File: src/rtl/adder_pkg.sv
// Shared constants and FSM encoding for the nibble-serial adder.
// The optional subtract mode is selected with SEQ_ADDER_SUBTRACT_EN.
package adder_pkg;

    localparam int SLICE_W = 4;

    typedef enum logic [1:0] {
        S_IDLE = 2'd0,
        S_RUN  = 2'd1,
        S_DONE = 2'd2
    } state_t;

    // Width of the slice index; a single-nibble build still needs one bit.
    function automatic int idx_width(input int n_slices);
        return (n_slices > 1) ? $clog2(n_slices) : 1;
    endfunction

endpackage

File: src/rtl/seq_adder_nibble_rca.sv
// RCA_4_bit: one SLICE_W-bit ripple-carry adder, the only arithmetic in the
// nibble-serial adder datapath.
module RCA_4_bit
    import adder_pkg::*;
(
    input  logic [SLICE_W-1:0] i_a,
    input  logic [SLICE_W-1:0] i_b,
    input  logic               i_c,
    output logic [SLICE_W-1:0] o_s,
    output logic               o_c
);

    logic [SLICE_W:0] w_carry;

    assign w_carry[0] = i_c;

    for (genvar g = 0; g < SLICE_W; g++) begin : g_fa
        logic w_p;
        assign w_p            = i_a[g] ^ i_b[g];
        assign o_s[g]         = w_p ^ w_carry[g];
        assign w_carry[g + 1] = (i_a[g] & i_b[g]) | (w_carry[g] & w_p);
    end

    assign o_c = w_carry[SLICE_W];

endmodule

File: src/rtl/seq_adder_nibble.sv
// Nibble-serial adder: one 4-bit slice per cycle, LSB first, fixed latency.
// Define SEQ_ADDER_SUBTRACT_EN to add the 'sub' port (a + ~b + 1).
module seq_adder_nibble
    import adder_pkg::*;
#(
    parameter  int N_NIBBLES = 4,
    localparam int W         = SLICE_W * N_NIBBLES
) (
    input  logic         clk,
    input  logic         rst,
    input  logic         start,
    input  logic [W-1:0] a,
    input  logic [W-1:0] b,
    input  logic         c_in,
`ifdef SEQ_ADDER_SUBTRACT_EN
    input  logic         sub,
`endif
    output logic         busy,
    output logic         done,
    output logic [W-1:0] sum,
    output logic         c_out,
    output state_t       o_dbg_state
);

    localparam int IDX_W = idx_width(N_NIBBLES);

    // Handshake: start is taken only in IDLE; done is a one-cycle pulse and
    // sum/c_out hold their value until the next accepted start.
    state_t             r_state;
    logic [W-1:0]       r_a;
    logic [W-1:0]       r_b;
    logic [W-1:0]       r_sum;
    logic [IDX_W-1:0]   r_idx;
    logic               r_carry;
    logic               r_busy;
    logic               r_done;
    logic               r_c_out;

    logic [W-1:0]       w_b_in;
    logic               w_c_in;
    logic [SLICE_W-1:0] w_a_slice;
    logic [SLICE_W-1:0] w_b_slice;
    logic [SLICE_W-1:0] w_s_slice;
    logic               w_c_slice;
    logic               w_last;

    // Subtraction is folded into the operand latch so the datapath only adds.
`ifdef SEQ_ADDER_SUBTRACT_EN
    assign w_b_in = sub ? ~b : b;
    assign w_c_in = sub ? 1'b1 : c_in;
`else
    assign w_b_in = b;
    assign w_c_in = c_in;
`endif

    always_comb begin
        w_a_slice = '0;
        w_b_slice = '0;
        for (int i = 0; i < N_NIBBLES; i++) begin
            if (r_idx == IDX_W'(i)) begin
                w_a_slice = r_a[SLICE_W*i +: SLICE_W];
                w_b_slice = r_b[SLICE_W*i +: SLICE_W];
            end
        end
    end

    assign w_last = (r_idx == IDX_W'(N_NIBBLES - 1));

    RCA_4_bit u_rca (
        .i_a (w_a_slice),
        .i_b (w_b_slice),
        .i_c (r_carry),
        .o_s (w_s_slice),
        .o_c (w_c_slice)
    );

    always_ff @(posedge clk) begin
        if (rst) begin
            r_state <= S_IDLE;
            r_a     <= '0;
            r_b     <= '0;
            r_sum   <= '0;
            r_idx   <= '0;
            r_carry <= 1'b0;
            r_busy  <= 1'b0;
            r_done  <= 1'b0;
            r_c_out <= 1'b0;
        end else begin
            case (r_state)
                S_IDLE: begin
                    if (start) begin
                        r_a     <= a;
                        r_b     <= w_b_in;
                        r_carry <= w_c_in;
                        r_sum   <= '0;
                        r_idx   <= '0;
                        r_busy  <= 1'b1;
                        r_state <= S_RUN;
                    end
                end
                S_RUN: begin
                    for (int i = 0; i < N_NIBBLES; i++) begin
                        if (r_idx == IDX_W'(i)) begin
                            r_sum[SLICE_W*i +: SLICE_W] <= w_s_slice;
                        end
                    end
                    r_carry <= w_c_slice;
                    if (w_last) begin
                        r_c_out <= w_c_slice;
                        r_idx   <= '0;
                        r_busy  <= 1'b0;
                        r_done  <= 1'b1;
                        r_state <= S_DONE;
                    end else begin
                        r_idx <= r_idx + IDX_W'(1);
                    end
                end
                S_DONE: begin
                    r_done  <= 1'b0;
                    r_state <= S_IDLE;
                end
                default: begin
                    r_busy  <= 1'b0;
                    r_done  <= 1'b0;
                    r_state <= S_IDLE;
                end
            endcase
        end
    end

    assign busy        = r_busy;
    assign done        = r_done;
    assign sum         = r_sum;
    assign c_out       = r_c_out;
    assign o_dbg_state = r_state;

endmodule

File: config.mk
export PLATFORM = ihp-sg13g2
export DESIGN_NAME = seq_adder_nibble
export DESIGN_NICKNAME = d
export VERILOG_FILES = /design/src/rtl/adder_pkg.sv /design/src/rtl/seq_adder_nibble_rca.sv /design/src/rtl/seq_adder_nibble.sv
export SDC_FILE = /design/constraint.sdc
export NUM_CORES = 1
export LEC_CHECK = 0
export BUFFER_PORTS_ARGS = -buffer_cell sg13g2_buf_2
export CORE_MARGIN = 18
export CORE_UTILIZATION = 50
export DETAILED_ROUTE_END_ITERATION = 10
export HOLD_SLACK_MARGIN = 0.03
export PLACE_DENSITY_LB_ADDON = 0.15
export SETUP_SLACK_MARGIN = 0.05
export SYNTH_ARGS = -nofsm -noshare
export SYNTH_HDL_FRONTEND = slang
export SYNTH_SLANG_ARGS = --single-unit
File: constraint.sdc
create_clock -name clk -period 1.9 [get_ports clk]
set_input_delay 0.57 -clock clk [delete_from_list [all_inputs] [get_ports clk]]
set_output_delay 0.57 -clock clk [all_outputs]
set_load 0.005 [all_outputs]
======== Word-level counts from Yosys, hierarchy flattened ========
Cells that the tools add are included.
operators by class
  add/subtract/negate cells ............... 1
  equality and inequality tests ........... 10
  multiplexer cells ....................... 27
  bitwise operators ....................... 22
  reduce and logical (&&, ||, !) cells .... 13
operators with widths
  cell                                                             number
  4-bit two-way mux                                                12
  16-bit case mux with 2 select lines                              1
  16-bit two-way mux                                               1
  3-bit AND reduction                                              5
  2-bit inequality test, second input constant                     5
  2-bit AND reduction                                              5
  1-bit AND                                                        8
  2-bit two-way mux                                                4
  2-bit case mux with 2 select lines                               2
  1-bit XOR                                                        8
  2-bit == test, second input constant                             3
  2-bit by 1-bit == test with 1-bit output, second input constant  2
  2-bit zero test                                                  2
  1-bit two-way mux                                                4
  1-bit OR                                                         4
  1-bit case mux with 2 select lines                               2
  1-bit case mux with 3 select lines                               1
  2-bit by 1-bit adder with 2-bit output, second input constant    1
  1-bit NOT                                                        2
  2-bit nonzero test                                               1
storage, ports and cells
  bits in registers ....................... 56
  bits of input ports ..................... 36
  output and inout bits ................... 21
  word-level logic and storage cells ...... 85

======== Logic depth before layout (Yosys ltp) ========
  depth in word-level cells ............... 15
  depth in mapped cells ................... 9
  gate-level depth less buffers ........... 6

======== Cells and area by module ========
From an unflattened synthesis, not the netlist that was laid out.
unflattened totals
  cell total of the unflattened synthesis .. 322
  area total of the unflattened synthesis .. 5,751.6 µm²
modules (own cells, without submodules)
  module            instances  cells each  area an instance (µm²)  seq. area each (µm²)
  seq_adder_nibble  1          300         5,510.3                 2,743.4
  RCA_4_bit         1          22          241.3                   0.0

======== Least setup slack after synthesis ========
OpenSTA, ideal clock, no wires.
  path type ............................... register -> register
  from .................................... register r_idx[0]
  to ...................................... register r_sum[11] (netlist: sum[11])
  setup time .............................. 0.127 ns
  data arrival time ....................... 1.225 ns
  data required time ...................... 1.773 ns
  slack ................................... 0.548 ns
  cell stages (with the launch flop) ...... 8
  path buffers ............................ 1
  clock period less this slack ............ 1.352 ns
  cell sequence ........................... dfrbpq_1 > buf_16 > mux4_1 > xor2_1 > nand4_1 > a21o_1 > and3_2 > o21ai_1
between the ends
  cells in the longest elaborated chain, start to end .. 15
  elaborated cells on any way between the ends .. 30
  those cells by class .................... eq/ne: 4; mux: 10; bitwise: 14; reduce/logical: 2
ends and longest elaborated chain
  element                              line                        source
  start: declaration                   seq_adder_nibble.sv:33      logic [IDX_W-1:0] r_idx;
  start signal: assignment             seq_adder_nibble.sv:115     r_idx <= r_idx + IDX_W'(1);
  2-bit zero test                      seq_adder_nibble.sv:60      if (r_idx == IDX_W'(i)) begin
  4-bit two-way mux (4 in series)      seq_adder_nibble.sv:60
  1-bit XOR                            seq_adder_nibble_rca.sv:19  assign w_p = i_a[g] ^ i_b[g];
  1-bit AND                            seq_adder_nibble_rca.sv:21  assign w_carry[g + 1] = (i_a[g] & i_b[g]) | (w_carry[g] & w_p);
  1-bit OR                             seq_adder_nibble_rca.sv:21
  1-bit AND                            seq_adder_nibble_rca.sv:21
  1-bit OR                             seq_adder_nibble_rca.sv:21
  1-bit AND                            seq_adder_nibble_rca.sv:21
  1-bit OR                             seq_adder_nibble_rca.sv:21
  1-bit XOR                            seq_adder_nibble_rca.sv:20  assign o_s[g] = w_p ^ w_carry[g];
  4-bit two-way mux                    seq_adder_nibble.sv:103     if (r_idx == IDX_W'(i)) begin
  16-bit case mux with 2 select lines  seq_adder_nibble.sv:89      case (r_state)
  end signal: indexed assignment       seq_adder_nibble.sv:104     r_sum[SLICE_W*i +: SLICE_W] <= w_s_slice;
  end: declaration                     seq_adder_nibble.sv:32      logic [W-1:0] r_sum;
Parallel ways exist; a longest one is shown, timed or not. The select of a mux whose other input is x is not followed.
A chain may end at the register's enable or synchronous reset.

======== Worst setup path after layout ========
  from .................................... register r_idx[0]
  to ...................................... register r_sum[1] (netlist: sum[1])
between the ends
  cells in the longest elaborated chain, start to end .. 11
  elaborated cells on any way between the ends .. 22
  those cells by class .................... eq/ne: 4; mux: 10; bitwise: 6; reduce/logical: 2
ends and longest elaborated chain
  element                              line
  2-bit zero test                      seq_adder_nibble.sv:60, seq_adder_nibble.sv:103
  4-bit two-way mux (4 in series)      seq_adder_nibble.sv:60
  1-bit XOR                            seq_adder_nibble_rca.sv:19
  1-bit AND                            seq_adder_nibble_rca.sv:21
  1-bit OR                             seq_adder_nibble_rca.sv:21
  1-bit XOR                            seq_adder_nibble_rca.sv:20
  4-bit two-way mux                    seq_adder_nibble.sv:103
  16-bit case mux with 2 select lines  seq_adder_nibble.sv:89
Parallel ways exist; a longest one is shown, timed or not. The select of a mux whose other input is x is not followed.

==> run metrics <==
die area=roughly 19000 µm²; mean post-synth cell area=approximately 17 µm²; YS warnings=1; R2R setup slack=between 0.15 and 0.2 ns; Synth Instances=between 300 and 400; n_diodes=0; critical path's largest stage delay=around 0.35 ns; CP Class=flip-flop to flip-flop; Slowest cell on crit path=dfrbpq_1; Slew @ Worst Pin=approximately 0.27 ns; Final Instance Area=~6300 µm²; post-CTS setup buffer count=0; # fillers=approximately 570; vias in the first global route=~2600; worst path cell trace=buf_1 > mux4_1 > xor2_1 > or3_1 > a21oi_1 > nand2b_1 > a21oi_1; flip-flop and latch area=around 2700 µm²; Yosys reg bits=56; clk slew on worst S/H paths=0.05 ns; WL final=between 9000 and 10000 µm; share of cells above drive strength 1=0.154; post_cts resized=0; Peak VDD IR=0.00627 V; Final Cycle Share=0.900; post-synthesis sequential area ratio=0.515; clk sinks=56; initial antenna violation count=0; tap cells=0; Clock Latency Late Sink=roughly 0.23 ns; Worst EP arrival=1.81 ns; slew margin rel.=0.893; Post-Syn Area=about 5300 µm²; CP required=2.00 ns; Slew Limit Fails=0; first-pass GRT wire length=between 15000 and 20000 µm; Core Area=10500 µm²; Congestion Overflow GR=0; CTS buffer count=9; Synth cell types=30; fmax=around 0.58 GHz; H-tree levels=3; worst-path fanout max=7; Synth top cells by count=86 x nand2_1, 56 x a21oi_1, 56 x dfrbpq_1; Max clock buf depth=2; Final Hold Viols=0; Vias/cell=approximately 5.5; Synth area leaders=dfrbpq_1 52%, nand2_1 12%, a21oi_1 9.5%; root buffer cell=buf_4; post-DP HPWL=approximately 8000 µm; most used cell, CP=a21oi_1; area of the multi-input gates=roughly 2300 µm²; dpl ws=0.211 ns; # port buffers=56; Hold Buf Count CTS=0; outcome=finished clean; top cell type by total area after synthesis=dfrbpq_1; DRT Metal2 WL=5280 µm; 1st-iter DRT viols=roughly 100; post-route ant nets=0; P&R area growth vs syn=18.8%; Final setup viols=0; io pins=57; placed inst area=about 6200 µm²; clock tree from TritonCTS=done; Top FF cell, synth=dfrbpq_1; final worst slack=roughly 0.19 ns; Worst setup SP type=flip-flop; drt pass-1 iters=4; die outline height=around 140 µm; Routed Metal4 length=204 µm; DRC viols=0; total track usage=0.0700; Final min period=about 1.7 ns; initial core utilization=0.508; max-fanout violation count=0; Synth top area share=0.515; unrepaired setup endpoints after global routing=false; worst min-delay path class=flip-flop to flip-flop; CP Capture Type=flip-flop; top-count cell post-synth=nand2_1; vias after detailed routing=2456; clk_skew=between 0.003 and 0.004 ns; PwrDens=about 370 nW/µm²; RePlAce Congestion=0.501; largest net degree at the start of global routing=9; WL/cell=around 21 µm; Metal3 routed WL=between 4000 and 5000 µm; Max Cap Viol=0; Lkg Pwr=approximately 0.28 µW; Net count, final=about 490; Setup Total Neg Slack=0 ns; site row count=27; fin util=0.603; die width=139 µm
[final cells by class]
type	instances	area share
Multi-Input combinational cell	237	0.364
Inverter	6	0.00516
Sequential cell	56	0.434
Clock buffer	9	0.0207
Tie cell	56	0.0643
Timing Repair Buffer	83	0.112
[logic make-up after synthesis]
family | synth area share
AO/OA/AOI/OAI | 0.147
XOR/XNOR | 0.0136
buffers and inverters | 0.0508
flip-flops | 0.515
multiplexers | 0.0572
other | 0.00136
AND/OR/NAND/NOR | 0.214
[worst paths after layout]
path / to / cells after the start / startpoint
max reg2reg: sum[1] / 7 / r_idx[0]
min: sum[14] / 2 / sum[14]
max: sum[1] / 7 / r_idx[0]
min reg2reg: sum[14] / 2 / sum[14]
[power by group]
part,switching [µW],internal [µW]
clock,234,175
sequential,24.8,1660
combinational,136,111
[flip-flops by register name, summed over array words and instances (netlist names)]
register / flops
r_carry: 1
sum: 16
r_a: 16
r_b: 16
o_dbg_state: 2
c_out: 1
busy: 1
r_idx: 2
done: 1
[worst max-delay path, delay by kind of cell (launching register included)]
family          cells  cell delay, ns
compound gates      2            0.30
xor+xnor            1            0.13
buf+inv             1            0.22
flops               1            0.35
mux                 1            0.33
simple gates        2            0.25
[routing by layer]
metal | vias to the layer above | GRT usage | part of all wire
Metal5 | - | 0 | 0
Metal4 | 0 | 0 | 0.021
Metal3 | 35 | 0.107 | 0.43
Metal2 | 1076 | 0.183 | 0.55
Metal1 | 1345 | - | -
[through the flow]
stage,total power (µW),hold WS [ns],instances
floorplan,1880,0.277,376
global placement,1950,0.280,438
detailed placement,1950,0.285,438
CTS,2360,0.299,447
global route,2430,0.317,447
finish,2340,0.297,447
[layout by cell type, fill, tap and decap left out, types with 4 or more instances in the layout]
master	instances
nand2_1	86
buf_2	58
a21oi_1	56
dfrbpq_1	56
tiehi	56
buf_1	25
nor2_1	17
o21ai_1	13
nand2b_1	11
buf_4	9
mux4_1	8
nor3_1	7
inv_1	6
a21o_1	6
a22oi_1	5
nand4_1	5
xor2_1	4
nand3b_1	4
No activity file was read; power rests on OpenSTA's default activity.
